===== src/rtl/alu_seq_exec_if.sv =====
// Handshake bus between operand select, the multi-cycle ALU and writeback.
interface alu_seq_exec_if #(
    parameter int unsigned XLEN = 32
);
    logic            in_valid;
    logic            in_ready;
    logic [4:0]      op;
    logic [XLEN-1:0] a;
    logic [XLEN-1:0] b;
    logic            out_valid;
    logic            out_ready;
    logic [XLEN-1:0] result;
    logic            zero;
    logic            illegal;

    // Producer/consumer side: drives operands, accepts results
    modport master (
        output in_valid, op, a, b, out_ready,
        input  in_ready, out_valid, result, zero, illegal
    );

    // Execution unit side
    modport slave (
        input  in_valid, op, a, b, out_ready,
        output in_ready, out_valid, result, zero, illegal
    );
endinterface


===== src/rtl/alu_seq_exec.sv =====
// Multi-cycle ALU: single-cycle logic/arith/compare, shifts iterate one bit per cycle.
module alu_seq_exec #(
    parameter int unsigned XLEN    = 32,
    parameter int unsigned SHAMT_W = 5
) (
    input  logic          clk,
    input  logic          reset,
    alu_seq_exec_if.slave bus
);

    localparam logic [4:0] OP_ADD    = 5'b00000;
    localparam logic [4:0] OP_SUB    = 5'b00001;
    localparam logic [4:0] OP_AND    = 5'b00010;
    localparam logic [4:0] OP_OR     = 5'b00011;
    localparam logic [4:0] OP_XOR    = 5'b00100;
    localparam logic [4:0] OP_SLL    = 5'b00101;
    localparam logic [4:0] OP_SRL    = 5'b00110;
    localparam logic [4:0] OP_SLT    = 5'b00111;
    localparam logic [4:0] OP_SRA    = 5'b01110;
    localparam logic [4:0] OP_SLTU   = 5'b01111;
    localparam logic [4:0] OP_SLL_12 = 5'b10000;

    localparam int unsigned SLL12_COUNT = 12;

    typedef enum logic [1:0] {
        IDLE  = 2'd0,
        SHIFT = 2'd1,
        DONE  = 2'd2
    } state_t;

    typedef enum logic [1:0] {
        SK_SLL = 2'd0,
        SK_SRL = 2'd1,
        SK_SRA = 2'd2
    } shift_kind_t;

    state_t              state, state_d;
    shift_kind_t         kind, kind_d;
    logic [SHAMT_W-1:0]  count, count_d;
    logic [XLEN-1:0]     work, work_d;
    logic [XLEN-1:0]     result, result_d;
    logic                zero, zero_d;
    logic                illegal, illegal_d;
    logic                in_ready, out_valid;
    logic [XLEN-1:0]     work_step;

    // One-bit step of the shift working register
    always_comb begin
        work_step = work;
        case (kind)
            SK_SLL:  work_step = {work[XLEN-2:0], 1'b0};
            SK_SRL:  work_step = {1'b0, work[XLEN-1:1]};
            SK_SRA:  work_step = {work[XLEN-1], work[XLEN-1:1]};
            default: work_step = work;
        endcase
    end

    // Next-state, operation decode and result load
    always_comb begin
        logic [XLEN-1:0]    alu_val;
        logic               alu_ill;
        logic               is_shift;
        logic [XLEN-1:0]    src;
        logic [SHAMT_W-1:0] amt;
        shift_kind_t        sk;

        state_d   = state;
        kind_d    = kind;
        count_d   = count;
        work_d    = work;
        result_d  = result;
        zero_d    = zero;
        illegal_d = illegal;
        alu_val   = '0;
        alu_ill   = 1'b0;
        is_shift  = 1'b0;
        src       = bus.a;
        amt       = bus.b[SHAMT_W-1:0];
        sk        = SK_SLL;

        case (state)
            IDLE: begin
                if (bus.in_valid) begin
                    case (bus.op)
                        OP_ADD:    alu_val = bus.a + bus.b;
                        OP_SUB:    alu_val = bus.a - bus.b;
                        OP_AND:    alu_val = bus.a & bus.b;
                        OP_OR:     alu_val = bus.a | bus.b;
                        OP_XOR:    alu_val = bus.a ^ bus.b;
                        OP_SLT:    alu_val = XLEN'($signed(bus.a) < $signed(bus.b));
                        OP_SLTU:   alu_val = XLEN'(bus.a < bus.b);
                        OP_SLL:    is_shift = 1'b1;
                        OP_SRL: begin
                            is_shift = 1'b1;
                            sk       = SK_SRL;
                        end
                        OP_SRA: begin
                            is_shift = 1'b1;
                            sk       = SK_SRA;
                        end
                        OP_SLL_12: begin
                            is_shift = 1'b1;
                            src      = bus.b;
                            amt      = SHAMT_W'(SLL12_COUNT);
                        end
                        default:   alu_ill = 1'b1;
                    endcase

                    if (is_shift && (amt != '0)) begin
                        kind_d  = sk;
                        work_d  = src;
                        count_d = amt;
                        state_d = SHIFT;
                    end else begin
                        // Zero-count shifts pass the source straight through
                        result_d  = is_shift ? src : alu_val;
                        zero_d    = is_shift ? (src == '0) : (alu_val == '0);
                        illegal_d = alu_ill;
                        state_d   = DONE;
                    end
                end
            end
            SHIFT: begin
                work_d  = work_step;
                count_d = count - SHAMT_W'(1);
                if (count == SHAMT_W'(1)) begin
                    result_d  = work_step;
                    zero_d    = (work_step == '0);
                    illegal_d = 1'b0;
                    state_d   = DONE;
                end
            end
            DONE: begin
                if (bus.out_ready) begin
                    state_d = IDLE;
                end
            end
            default: state_d = IDLE;
        endcase
    end

    // State and datapath registers; handshake flags registered from next state
    always_ff @(posedge clk or posedge reset) begin
        if (reset) begin
            state     <= IDLE;
            kind      <= SK_SLL;
            count     <= '0;
            work      <= '0;
            result    <= '0;
            zero      <= 1'b1;
            illegal   <= 1'b0;
            in_ready  <= 1'b1;
            out_valid <= 1'b0;
        end else begin
            state     <= state_d;
            kind      <= kind_d;
            count     <= count_d;
            work      <= work_d;
            result    <= result_d;
            zero      <= zero_d;
            illegal   <= illegal_d;
            in_ready  <= (state_d == IDLE);
            out_valid <= (state_d == DONE);
        end
    end

    assign bus.in_ready  = in_ready;
    assign bus.out_valid = out_valid;
    assign bus.result    = result;
    assign bus.zero      = zero;
    assign bus.illegal   = illegal;

endmodule

===== src/flat_wrapper.sv =====
// flat-port wrapper written by rule: the top's interface ports become plain ports
module alu_seq_exec_flat 
#(
    parameter int unsigned XLEN    = 32,
    parameter int unsigned SHAMT_W = 5
)
  (clk, reset, bus_in_valid, bus_op, bus_a, bus_b, bus_out_ready, bus_in_ready, bus_out_valid, bus_result, bus_zero, bus_illegal);
  alu_seq_exec_if #(.XLEN(XLEN)) bus_i ();
  input  logic clk;
  input  logic reset;
  input wire logic [$bits(bus_i.in_valid)-1:0] bus_in_valid;
  input wire logic [$bits(bus_i.op)-1:0] bus_op;
  input wire logic [$bits(bus_i.a)-1:0] bus_a;
  input wire logic [$bits(bus_i.b)-1:0] bus_b;
  input wire logic [$bits(bus_i.out_ready)-1:0] bus_out_ready;
  output wire logic [$bits(bus_i.in_ready)-1:0] bus_in_ready;
  output wire logic [$bits(bus_i.out_valid)-1:0] bus_out_valid;
  output wire logic [$bits(bus_i.result)-1:0] bus_result;
  output wire logic [$bits(bus_i.zero)-1:0] bus_zero;
  output wire logic [$bits(bus_i.illegal)-1:0] bus_illegal;
  assign bus_i.in_valid = bus_in_valid;
  assign bus_i.op = bus_op;
  assign bus_i.a = bus_a;
  assign bus_i.b = bus_b;
  assign bus_i.out_ready = bus_out_ready;
  assign bus_in_ready = bus_i.in_ready;
  assign bus_out_valid = bus_i.out_valid;
  assign bus_result = bus_i.result;
  assign bus_zero = bus_i.zero;
  assign bus_illegal = bus_i.illegal;
  alu_seq_exec #(.XLEN(XLEN), .SHAMT_W(SHAMT_W)) u_core (.clk(clk), .reset(reset), .bus(bus_i));
endmodule

===== config.mk =====
export PLATFORM = asap7
export DESIGN_NAME = alu_seq_exec_flat
export DESIGN_NICKNAME = d
export VERILOG_FILES = /design/src/rtl/alu_seq_exec_if.sv /design/src/rtl/alu_seq_exec.sv /design/src/flat_wrapper.sv
export SDC_FILE = /design/constraint.sdc
export NUM_CORES = 1
export LEC_CHECK = 0
export BUFFER_PORTS_ARGS = -buffer_cell BUFx4_ASAP7_75t_R
export CAP_MARGIN = 20
export CORE_UTILIZATION = 55
export CORNER = BC
export CTS_CLUSTER_DIAMETER = 20
export DETAILED_ROUTE_END_ITERATION = 16
export GPL_TIMING_DRIVEN = 0
export PLACE_DENSITY = 0.76
export SETUP_SLACK_MARGIN = 30.0
export SLEW_MARGIN = 10
export SYNTH_ARGS = -nofsm -noshare
export SYNTH_HDL_FRONTEND = slang
export SYNTH_SLANG_ARGS = --single-unit

===== constraint.sdc =====
# times in ps, capacitances in fF
create_clock -name clk -period 570 [get_ports clk]
set_clock_uncertainty 5 [all_clocks]
set_input_delay 85.5 -clock clk [delete_from_list [all_inputs] [get_ports clk]]
set_output_delay 85.5 -clock clk [all_outputs]
set_load 10 [all_outputs]

# Yosys cells after proc, flatten, opt, wreduce, memory -nomap -nowiden
# Cells that the tools add are included.
# word_totals
register_bits	77
input_bits	73
out_inout_bits	36
word_cells	92
# classes
add_sub_neg	3
n_lt_le_gt_ge	2
eq_ne	20
muxes	40
bitwise_logic	3
n_reduce_logical	15
# ops
op	n
two-way mux 32 bit	11
one-hot mux 32 bit (7 select lines)	1
one-hot mux 32 bit (2 select lines)	2
zero test 32 bit	3
one-hot mux 32 bit (3 select lines)	1
less-than comparator 32 bit	2
adder 32 bit	1
bitwise AND 32 bit	1
bitwise OR 32 bit	1
subtractor 32 bit	1
bitwise XOR 32 bit	1
two-way mux 5 bit	5
equality test 5 x 3 -> 1 bit (second input constant)	4
two-way mux 1 bit	11
OR reduction 11 bit	1
equality test 5 x 1 -> 1 bit (second input constant)	2
equality test 5 x 2 -> 1 bit (second input constant)	2
equality test 5 x 4 -> 1 bit (second input constant)	2
one-hot mux 5 bit (2 select lines)	1
two-way mux 2 bit	4
equality test 2 bit (second input constant)	3
zero test 2 bit	3
one-hot mux 2 bit (3 select lines)	1
AND reduction 3 bit	2
other kinds (13)	17

# Logic depth before layout (Yosys ltp)
# Gate-level depths: netlist of the first run.
# logic_depth
word_depth	10
mapped_depth	20
mapped_depth_nobuf	18

# Least setup slack after synthesis of the first run
# Ideal clock, no wire load.
# synth_timing
path_kind	input port to flip-flop
from	input bus_a[17]
to	register u_core.zero, in the netlist u_core.bus.zero
setup_ps	15.5
arrival_ps	424.3
required_ps	549.5
slack_ps	125.2
cell_stages	19
n_path_buf	1
path_cell_list	BUFx2 XNOR2x2 AND2x2 AND3x1 AND2x2 OAI21x1 AO31x2 NAND2x1 INVx1 MAJx2 MAJx2 FAx1 NOR2x1 AO222x2 NOR2x1 AND5x1 AND4x1 AOI21x1 AOI221x1
# synth_via
elab_chain_len	9
elab_cells_between_ends	19
cone_classes	2 x add/sub; 2 x order compare; 10 x mux; 3 x bitwise; 2 x reduce/logical
# synth_rtl
item	line	text
start: declaration	flat_wrapper.sv:13	input wire logic [$bits(bus_i.a)-1:0] bus_a;
subtractor 32 bit (tied with other cells)	alu_seq_exec.sv:86	OP_SUB: alu_val = bus.a - bus.b;
one-hot mux 32 bit (7 select lines)	alu_seq_exec.sv:84	case (bus.op)
two-way mux 32 bit	alu_seq_exec.sv:83	if (bus.in_valid) begin
two-way mux 32 bit	alu_seq_exec.sv:81	case (state)
zero test 32 bit	alu_seq_exec.sv:117	zero_d = is_shift ? (src == '0) : (alu_val == '0);
two-way mux 1 bit *	alu_seq_exec.sv:117	
two-way mux 1 bit *	alu_seq_exec.sv:109	if (is_shift && (amt != '0)) begin
two-way mux 1 bit *	alu_seq_exec.sv:83	
one-hot mux 1 bit (2 select lines) *	alu_seq_exec.sv:81	
end signal: assignment	alu_seq_exec.sv:160	zero <= zero_d;
end: declaration	alu_seq_exec.sv:42	logic zero, zero_d;
# Mark *: on every way between the ends. The rest lies on a longest branch, timed or not. The select of a mux whose other input is x is not followed.
# A chain may end at the register's enable or synchronous reset.

# Final worst setup path of the first run
# layout_timing
from	input bus_a[1]
to	register u_core.zero, in the netlist u_core.bus.zero
# Same word-level chain as after synthesis.

==> impl_metrics.py, run 1 <==
metrics = {
    "run": {
        "cap_viol_max_count": 0,
    },
    "critical_path": {
        "path_cells": "BUFx4 > BUFx6f > INVx3 > AO221x1 > OA211x2 > BUFx6f > AOI211x1 > OAI21x1 > AO31x2 > NAND2x1 > INVx1 > MAJx2 > MAJx2 > FAx1 > NOR2x1 > AO222x2 > NOR2x1 > AND5x1 > AND4x1 > AOI21x1 > AOI221x1",
        "crit_path_max_incr_delay_ps": 33,
        "slowest_stage": "AO222x2",
        "critPathMaxFanout": 7,
        "worst_ep_required_time_ps": 600,
        "critPathLaunchType": "primary input",
        "crit_family": "compound AO/OA/AOI/OAI gates",
        "crit_type": "in -> reg",
        "end_kind": "flop",
        "cp_num_buf_inv": 5,
        "cp.arrival_ps": 474,
    },
    "synth": {
        "synth_comb_area_leader": "compound AO/OA/AOI/OAI gates",
        "synth_xor_area_share_pct": 8.49,
        "synth_fa_ha_area_share_pct": 3.43,
        "ys_ff_latch": 76,
        "synth_warnings": 1,
        "syn-cell-area_um2": 182,
        "async_flop_share_pct": 100,
        "synth_compound_area_share_pct": 36.9,
        "synthDistinctLibCells": 52,
        "post_synth_and_or_nand_nor_area_fraction_pct": 25.5,
        "synthCells": 1600,
        "synth_area_per_cell_um2": 0.114,
        "synth_flop_cell": "DFFASRHQNx1",
        "yosysSeqAreaShare_pct": 15.8,
    },
    "clock_tree": {
        "cts_setup_buffers": 0,
        "clk_pin_slew_ps": 20,
        "holdBufCountCts": 0,
        "clk-insertion-delay-late_ps": 50,
        "cts-buffers-inserted": 9,
        "cts_resized": 0,
        "cts_root_buf": "BUFx4",
        "cts.htree.levels": 3,
        "clock-sinks": 76,
        "cts_tree": "built",
        "clockBufferDepth": 2,
    },
    "finish": {
        "drive_gt1_share_pct": 42.3,
        "fin_nets": 1820,
        "antenna_cells": 0,
        "multi_input_area_um2": 135,
        "n_fill_cell": 1907,
        "area_delta_synth_final_pct": 8.55,
        "register_area_um2": 28.8,
        "design_area_um2": 198,
        "stdcell_count": 1883,
    },
    "floorplan": {
        "die_w_um": 20.2,
        "die_h_um": 20.2,
        "ios": 109,
        "num_rows": 67,
        "die-area_um2": 408,
        "coreArea_um2": 328,
        "start_util_pct": 55.5,
    },
    "route": {
        "first_pass_iters": 4,
        "wirelength_um": 5490,
        "postRouteAntennaNets": 0,
        "drc": 0,
        "vias": 16800,
        "drt-initial-drc-count": 523,
        "wl_per_cell_um": 2.91,
        "viasPerCell": 8.93,
    },
    "timing": {
        "fin_tns_setup_ps": 0,
        "finalHoldViolations": 0,
        "setup_ws_ps": 125,
        "fin_crit_sh_pct": 78.0,
        "rsz0062_at_grt": "no",
        "finalSetupViolations": 0,
        "slew_viol_final": 0,
        "worstMarginPinSlew_ps": 66.7,
        "timing.slew.headroom_pct": 79.2,
        "fin_crit_ps": 445,
        "clock.fmax_mhz": 2250,
    },
    "place": {
        "pre_cts_ws_ps": 84.8,
        "dpl_cell_area_um2": 196,
        "hpwl_um": 4470,
        "io_buffers": 56,
        "gp_congestion": 0.668,
        "dp.cells": 1867,
    },
    "power_and_ir_drop": {
        "comb_power_share_pct": 67.7,
        "internal_power_uw": 973,
        "clkPwrFrac_pct": 8.7,
        "p_per_area_mw_per_mm2": 9260,
        "switching_share_pct": 46.9,
        "p_sw_uw": 858,
        "leakage_nw": 124,
        "ir_drop_mv": 2.96,
        "seqPwrFrac_pct": 23.6,
    },
    "grt": {
        "grt_pass1_vias": 14500,
        "grt_max_degree": 38,
        "grt_use_total_pct": 15.9,
        "grt_pass1_wl_um": 8080,
        "grt-ovfl-total": 0,
    },
    "worst_hold_path": {
        "hold_path_class": "reg -> reg",
    },
    "run_status": {
        "status": "finished clean",
    },
}
[synth_stat cells (6+ instances only)]
master	n	area [um^2]
AO32x1	19	2.22
MAJx2	43	5.64
OA21x2	94	9.59
BUFx6f	9	1.31
OR4x1	19	1.94
AO221x1	46	6.71
AO21x1	200	17.5
DFFASRHQNx1	76	28.8
AND3x1	58	5.07
XOR2x2	25	4.01
NAND2x1	79	6.91
OR2x2	34	2.97
AOI211x1	16	2.80
AO31x2	15	3.50
NOR2x1	32	2.80
AND5x1	14	1.63
AOI221x1	17	3.47
OA211x2	65	7.58
BUFx2	107	7.80
OA22x2	7	1.02
OAI21x1	27	3.15
AOI21x1	53	6.18
BUFx3	14	1.22
XNOR2x2	66	10.6
AO22x1	6	0.787
AND2x2	162	14.2
INVx1	159	6.95
NOR3x1	7	1.12
OR3x1	52	4.55
AND4x1	30	3.06
OR5x1	11	1.28
[layer usage]
layer | up-vias | wire length (um) | track usage [%] | share of wire [%]
M5 | 2 | 215 | 4.18 | 3.9
M4 | 203 | 874 | 4.01 | 16
M2 | 9002 | 1730 | 36.0 | 32
M6 | 0 | 1 | 0 | 0.018
M3 | 1680 | 2670 | 32.8 | 49
M1 | 5930 | - | - | -
M7 | - | 0 | 0 | 0
[metrics by stage]
step | power (mW) | hold WS [ps] | utilization [%]
6_report | 1.83 | 34.4 | 60.2
5_1_grt | 1.87 | 32.7 | 60.2
4_1_cts | 1.81 | 34.0 | 60.2
3_5_place_dp | 1.66 | 34.7 | 59.6
3_3_place_gp | 1.65 | 34.4 | 59.4
2_1_floorplan | 1.44 | 33.0 | -
[power groups by stage]
stage	Combinational [mW]	Clock [mW]	Sequential [mW]
floorplan	1.02	0	0.419
global placement	1.21	0	0.436
detailed placement	1.22	0	0.435
CTS	1.23	0.158	0.430
global route	1.27	0.164	0.436
finish	1.24	0.159	0.432
[cell usage in the layout (no fill, tap or decap), types with 9 or more instances in the layout]
master	n
AO21x1	200
AND2x2	162
INVx1	158
BUFx2	108
OA21x2	94
NAND2x1	79
DFFASRHQNx1	76
TIEHIx1	76
BUFx4	66
XNOR2x2	66
OA211x2	65
AND3x1	58
AOI21x1	53
OR3x1	52
AO221x1	46
MAJx2	43
OR2x2	34
NOR2x1	32
AND4x1	30
OAI21x1	27
XOR2x2	25
OR4x1	19
AO32x1	19
AOI221x1	17
AOI211x1	16
AO31x2	15
AND5x1	14
BUFx3	14
OR5x1	11
BUFx6f	9
[worst paths after layout]
path	start	end	slack [ps]	cells after the start
setup reg to reg	u_core.kind[0]	u_core.bus.zero	269	11
hold reg to reg	u_core.bus.result[26]	u_core.bus.result[26]	34	1
max in group asynchronous	reset	u_core.bus.in_ready	456	3
min in group asynchronous	reset	u_core.bus.result[23]	34	2
hold / removal	u_core.bus.result[26]	u_core.bus.result[26]	34	1
setup / recovery	bus_a[1]	u_core.bus.zero	125	21
[registers in the layout (all words and copies together) (netlist names)]
register              cells
u_core.state              1
u_core.count              5
u_core.bus.result        32
u_core.bus.in_ready       1
u_core.bus.out_valid      1
u_core.bus.illegal        1
u_core.kind               2
u_core.work              32
u_core.bus.zero           1
[area by class of cell]
class	instances	area share [%]
buffer	135	5.52
clock buffer	14	0.944
tie	76	1.68
timing repair buffer	58	3.22
clock inverter	2	0.0737
multi-input combinational	1226	68.4
inverter	162	3.62
tap	134	1.98
sequential	76	14.6
[worst reg2reg max path, delay by kind of cell, from the launching register on]
family	cells	stage delay [ps]
and+or+nand+nor	5	114
AOI/OAI and AO/OA	4	59
buffers and inverters	2	63
DFF	1	47
[cells by family after synthesis]
group,Yosys count
other,1
DFF,76
buffers and inverters,297
xor gates and xnor gates,96
adders and majority gates,46
AOI/OAI and AO/OA,581
and+or+nand+nor,503
Power figures use the tool's default switching activity.
==> run 2, diff against run 1 <==
Settings changed: ABC_AREA set to 1.
Clock period 570 ps to 410 ps, I/O delays scaled along.
==> run 2 against run 1 <==
Non-clock buffer count shrank 10. Highest routed layer unchanged. Sequential power rose by 32%. Synthesized cell count grew 14%. Largest cell class unchanged.
==> impl_metrics.py, run 2 <==
metrics = {
    "synth": {
        "synth_warnings": 1,
        "yosysMostFrequentCell": "INVx1",
        "synth_flop_cell": "DFFASRHQNx1",
        "synthDominantCellAreaShare_pct": 14.7,
        "yosysSeqAreaShare_pct": 14.7,
        "synthCells": 1830,
        "synthDistinctLibCells": 42,
        "synth_area_per_cell_um2": 0.107,
        "async_flop_share_pct": 100,
        "yosysTopAreaCell": "DFFASRHQNx1",
        "yosys-top-cells-count": "INVx1 (286), NAND2x1 (249), NOR2x1 (213), AOI21x1 (190), OAI21x1 (162)",
        "syn-cell-area_um2": 196,
        "ys_ff_latch": 76,
        "netlist_top_cells_area": "DFFASRHQNx1 (15%), AOI21x1 (11%), NAND2x1 (11%), OAI21x1 (9.7%), NOR2x1 (9.5%)",
    },
    "route": {
        "vias": 16900,
        "wirelength_um": 5610,
        "postRouteAntennaNets": 0,
        "wl_per_cell_um": 2.60,
        "first_pass_iters": 4,
        "viasPerCell": 7.83,
        "drt-initial-drc-count": 319,
        "drc": 0,
    },
    "critical_path": {
        "critPathMaxFanout": 5,
        "crit_type": "in -> reg",
        "cp.arrival_ps": 408,
        "reg2regPathDepth": 10,
        "ff2ff_setup_slack_ps": 115,
        "critPathLaunchType": "primary input",
        "worst_ep_required_time_ps": 447,
        "cp-startpoint": "bus_b[7]",
        "end_kind": "flop",
        "r2r-start": "u_core.bus.out_valid",
        "r2r-end": "u_core.bus.zero",
        "crit_path_end": "u_core.bus.zero",
    },
    "timing": {
        "fin_tns_setup_ps": 0,
        "clock.fmax_mhz": 2690,
        "finalSetupViolations": 0,
        "slew_viol_final": 0,
        "finalHoldViolations": 0,
        "timing.slew.headroom_pct": 69.2,
        "fin_crit_ps": 371,
        "fin_crit_sh_pct": 90.6,
        "rsz0062_at_grt": "no",
        "worstMarginPinSlew_ps": 98.7,
    },
    "finish": {
        "antenna_cells": 0,
        "multi_input_area_um2": 147,
        "design_area_um2": 215,
        "layout_common_cells": "INVx1 (284), NAND2x1 (249), NOR2x1 (210)",
        "fin_nets": 2088,
        "n_fill_cell": 1998,
        "area_delta_synth_final_pct": 9.92,
        "reg_top3": "u_core.bus.result: 32 flops, u_core.work: 32 flops, u_core.count: 5 flops",
        "final_common_cell": "INVx1",
        "register_area_um2": 28.8,
        "drive_gt1_share_pct": 23.3,
    },
    "place": {
        "io_buffers": 81,
        "gp_congestion": 0.655,
        "dpl_cell_area_um2": 212,
        "hpwl_um": 4810,
    },
    "grt": {
        "grt_pass1_vias": 15000,
        "grt-ovfl-total": 0,
        "grt_use_total_pct": 15.4,
        "grt_pass1_wl_um": 8290,
        "grt_max_degree": 33,
    },
    "clock_tree": {
        "cts-buffers-inserted": 9,
        "cts_root_buf": "BUFx4",
        "cts_tree": "built",
        "clk-insertion-delay-late_ps": 49,
        "clock-sinks": 76,
        "clockBufferDepth": 2,
        "holdBufCountCts": 0,
        "clk_pin_slew_ps": 18,
        "cts.htree.levels": 3,
    },
    "floorplan": {
        "coreArea_um2": 350,
        "ios": 109,
        "die_h_um": 20.9,
        "die-area_um2": 435,
        "num_rows": 69,
        "start_util_pct": 55.9,
        "die_w_um": 20.9,
    },
    "power_and_ir_drop": {
        "ir_drop_mv": 3.65,
        "leakage_nw": 125,
        "finalPower_mw": 2.31,
        "p_per_area_mw_per_mm2": 10800,
    },
    "run": {
        "cap_viol_max_count": 0,
    },
    "run_status": {
        "status": "finished clean",
    },
    "worst_hold_path": {
        "hold_path_class": "in -> async",
    },
}
run 2: cell families after synthesis:
kind of cell	count (synthesis)	synth area share, %
AND/OR/NAND/NOR	667	32.1
XOR/XNOR	65	5.34
buffers and inverters	386	10.4
other	1	0.0223
adder cells (fa/ha/maj)	4	0.380
flip-flops	76	14.7
AO/OA/AOI/OAI	631	37.1
run 2: worst min-delay path by stage:
stage,from,end,slack [ps],cells past startpoint
2_1_floorplan,u_core.work[22],u_core.work[22],32,1
3_3_place_gp,u_core.work[25],u_core.work[25],33,1
3_5_place_dp,u_core.work[13],u_core.work[13],33,1
4_1_cts,reset,u_core.bus.result[1],28,2
5_1_grt,reset,u_core.kind[1],29,2
6_report,reset,u_core.kind[0],29,2
run 2: area by class of cell:
class,count,share of cell area [%]
clock inverters,3,0.108
well taps,138,1.87
multi-input cells,1367,68.3
tie cells,76,1.54
plain buffers,87,3.29
repair buffers,96,4.67
inverters,299,6.19
clock buffers,13,0.684
flip-flops and latches,76,13.4
run 2: power by group:
part	leakage [nW]	switching, mW	internal (mW)
Combinational	115	0.978	0.575
Sequential	8.75	0.105	0.466
Clock	1.32	0.101	0.0898
run 2: stage by stage:
step           worst slack (ps)  std cells  hold slack (ps)  util [%]
6_report                   38.5       2155             29.1      61.5
3_5_place_dp              -26.6       2126             33.0      60.6
3_3_place_gp              -24.5       2124             32.9      60.4
5_1_grt                    30.5       2155             29.2      61.5
2_1_floorplan              34.8       1905             31.9         -
4_1_cts                    32.0       2142             28.4      61.1
run 2: timing repair:
action,4_1_cts,5_1_grt
resized for setup,2,6
setup buffers,0,13
pin swaps,1,9
endpoints found under the setup margin,1,1
run 2: worst max-delay path: stages:
cell and delay, ps:
BUFx4 18, XNOR2x2 35, NAND2x1 24, OAI21x1 21, AOI21x1 23, AOI21x1 17
NOR2x2 14, INVx3 9, AOI221x1 19, FAx1 23, INVx1 10, AND3x1 18
OR3x1 16, AOI21x1 11, NAND3x1 17, NOR2x1 12, NAND3x1 15, NOR3x1 14
OAI21x1 15, AOI21x1 8
run 2: per-layer routing:
metal | up-vias | global-route usage, % | wire length (um)
M7 | - | 0 | 0
M6 | 0 | 0 | 1
M5 | 2 | 4.25 | 223
M4 | 163 | 3.77 | 782
M3 | 1272 | 33.6 | 2870
M2 | 9157 | 33.0 | 1730
M1 | 6280 | - | -
==> run 3, diff against run 2 <==
Settings changed: CELL_PAD_IN_SITES_DETAIL_PLACEMENT set to 2, CELL_PAD_IN_SITES_GLOBAL_PLACEMENT set to 2, CORE_UTILIZATION 55 to 39, PLACE_DENSITY 0.76 to unset, PLACE_DENSITY_LB_ADDON set to 0.1.
==> run 3 against run 2 <==
Via count is 4.0% higher. Largest cell class unchanged. Critical path type unchanged. Cell count rose by 5.2%. Clock-buffer cell count is 1 lower. Setup slack better by 0.39 ps. Highest routed layer is now M5. Core utilization is 16 points lower. Largest power group unchanged.
==> impl_metrics.py, run 3 (synthesis gave the netlist of run 2 again) <==
metrics = {
    "finish": {
        "antenna_cells": 0,
        "finish.utilization_pct": 45.5,
        "design_area_um2": 225,
        "layout_common_cells": "INVx1 (272), NAND2x1 (241), NOR2x1 (206)",
        "reg_top3": "u_core.bus.result: 32 flops, u_core.work: 32 flops, u_core.count: 5 flops",
        "drive_gt1_share_pct": 27.5,
        "multi_input_area_um2": 148,
        "stdcell_count": 2266,
        "fin_nets": 2174,
        "n_fill_cell": 3548,
        "area_delta_synth_final_pct": 15.0,
        "register_area_um2": 28.8,
        "final_common_cell": "INVx1",
    },
    "route": {
        "wl_per_cell_um": 3.12,
        "postRouteAntennaNets": 0,
        "drt-initial-drc-count": 259,
        "drc": 0,
        "viasPerCell": 7.74,
        "first_pass_iters": 4,
        "wirelength_um": 7080,
        "vias": 17500,
    },
    "worst_hold_path": {
        "hold_path_class": "in -> async",
    },
    "clock_tree": {
        "clockBufferDepth": 2,
        "holdBufCountCts": 0,
        "cts_root_buf": "BUFx8",
        "cts_tree": "built",
        "clk_pin_slew_ps": 13,
        "clk-insertion-delay-late_ps": 43,
        "cts.htree.levels": 3,
        "clock-sinks": 76,
        "cts-buffers-inserted": 9,
    },
    "place": {
        "gp_congestion": 0.624,
        "dpl_cell_area_um2": 213,
        "io_buffers": 81,
        "hpwl_um": 5970,
        "dp.cells": 2152,
    },
    "floorplan": {
        "die-area_um2": 596,
        "start_util_pct": 39.6,
        "die_h_um": 24.4,
        "num_rows": 82,
        "die_w_um": 24.4,
        "ios": 109,
        "coreArea_um2": 495,
    },
    "critical_path": {
        "reg2regPathDepth": 10,
        "r2r-start": "u_core.bus.out_valid",
        "cp_common_cell": "AOI21x1",
        "crit_type": "in -> reg",
        "slowest_stage": "FAx1",
        "path_cells": "BUFx3 > XNOR2x1 > BUFx6f > AOI21x1 > OAI21x1 > OAI21x1 > AOI21x1 > NOR2x2 > INVx3 > AOI221x1 > FAx1 > INVx1 > AND3x1 > OR3x1 > AOI21x1 > NAND3x1 > NOR2x1 > NAND3x1 > NOR3x1 > OAI21x1 > AOI21x1",
        "end_kind": "flop",
        "crit_path_max_incr_delay_ps": 32,
        "critPathLaunchType": "primary input",
        "cp-startpoint": "bus_a[2]",
        "crit_path_end": "u_core.bus.zero",
        "cp.arrival_ps": 393,
        "r2r-end": "u_core.bus.zero",
        "critPathMaxFanout": 6,
        "worst_ep_required_time_ps": 431,
        "ff2ff_setup_slack_ps": 102,
    },
    "timing": {
        "worstMarginPinSlew_ps": 97.7,
        "fin_crit_ps": 371,
        "finalSetupViolations": 0,
        "timing.slew.headroom_pct": 69.5,
        "fin_crit_sh_pct": 90.5,
        "finalHoldViolations": 0,
        "slew_viol_final": 0,
        "rsz0062_at_grt": "no",
        "clock.fmax_mhz": 2690,
    },
    "grt": {
        "busiest_layer": "M3",
        "m4_usage_pct": 1.41,
        "use_m2_pct": 31.7,
        "grt_max_degree": 35,
        "grt.m3_usage_pct": 31.9,
        "grt_pass1_wl_um": 9930,
        "grt_pass1_vias": 15800,
        "grt_use_total_pct": 14.0,
        "grt-ovfl-total": 0,
    },
    "run": {
        "cap_viol_max_count": 0,
    },
    "power_and_ir_drop": {
        "ir_drop_mv": 4.56,
        "leakage_nw": 133,
        "p_per_area_mw_per_mm2": 10800,
    },
    "run_status": {
        "status": "finished clean",
    },
}
## run 3: cell types whose count changed in the layout (fill, tap and decap cells not counted), sizes merged
cell / before / now
BUF: 196 / 281
## run 3: worst min-delay path by stage
stage / startpoint / end / slack [ps]
floorplan: u_core.work[22] / u_core.work[22] / 32
global placement: u_core.work[15] / u_core.work[15] / 33
detailed placement: u_core.work[20] / u_core.work[20] / 33
CTS: reset / u_core.count[3] / 28
global route: reset / u_core.count[3] / 28
finish: reset / u_core.count[3] / 28
## run 3: area by class of cell
type	instances	area share, %
Sequential cell	76	12.8
Tap cell	164	2.12
Clock inverter	3	0.117
Buffer	87	3.24
Multi-Input combinational cell	1367	65.5
Inverter	299	5.99
Tie cell	76	1.48
Timing Repair Buffer	182	7.83
Clock buffer	12	0.887
## run 3: power by group
| part | internal, mW | switching [mW] | total [mW] |
|---|---|---|---|
| Clock | 0.129 | 0.107 | 0.236 |
| Sequential | 0.468 | 0.107 | 0.576 |
| Combinational | 0.615 | 1.01 | 1.63 |
## run 3: critical path: cells and delay by family
kind                     cells  cell delay, ps
AO/OA/AOI/OAI                8             116
buffers and inverters        4              50
AND/OR/NAND/NOR              7             100
XOR/XNOR                     1              22
adder cells (fa/ha/maj)      1              32
## run 3: metrics by stage
stage                     hold WS, ps  TNS [ps]  setup slack [ps]  total power, mW
after floorplan                  31.9         0              34.8             1.81
after global placement           32.9     -39.2             -39.2             2.13
after detailed placement         33.2     -39.9             -39.9             2.14
after CTS                        28.1         0              30.0             2.38
after global routing             27.9         0              27.6             2.52
final                            28.3         0              38.9             2.44
## run 3: repair_timing
action                     in CTS  in global routing
gates resized for setup        12                 34
setup buffers                   6                 93
gates cloned                    0                  0
pin swaps                      15                 57
setup endpoints to repair       1                  1
## run 3: metal layers
layer / wire length, um / vias to the layer above / share of wire, %
M1: - / 6449 / -
M2: 2670 / 10200 / 38
M3: 3780 / 801 / 53
M4: 458 / 118 / 6.5
M5: 172 / 0 / 2.4
M6: 0 / 0 / 0
M7: 0 / - / 0
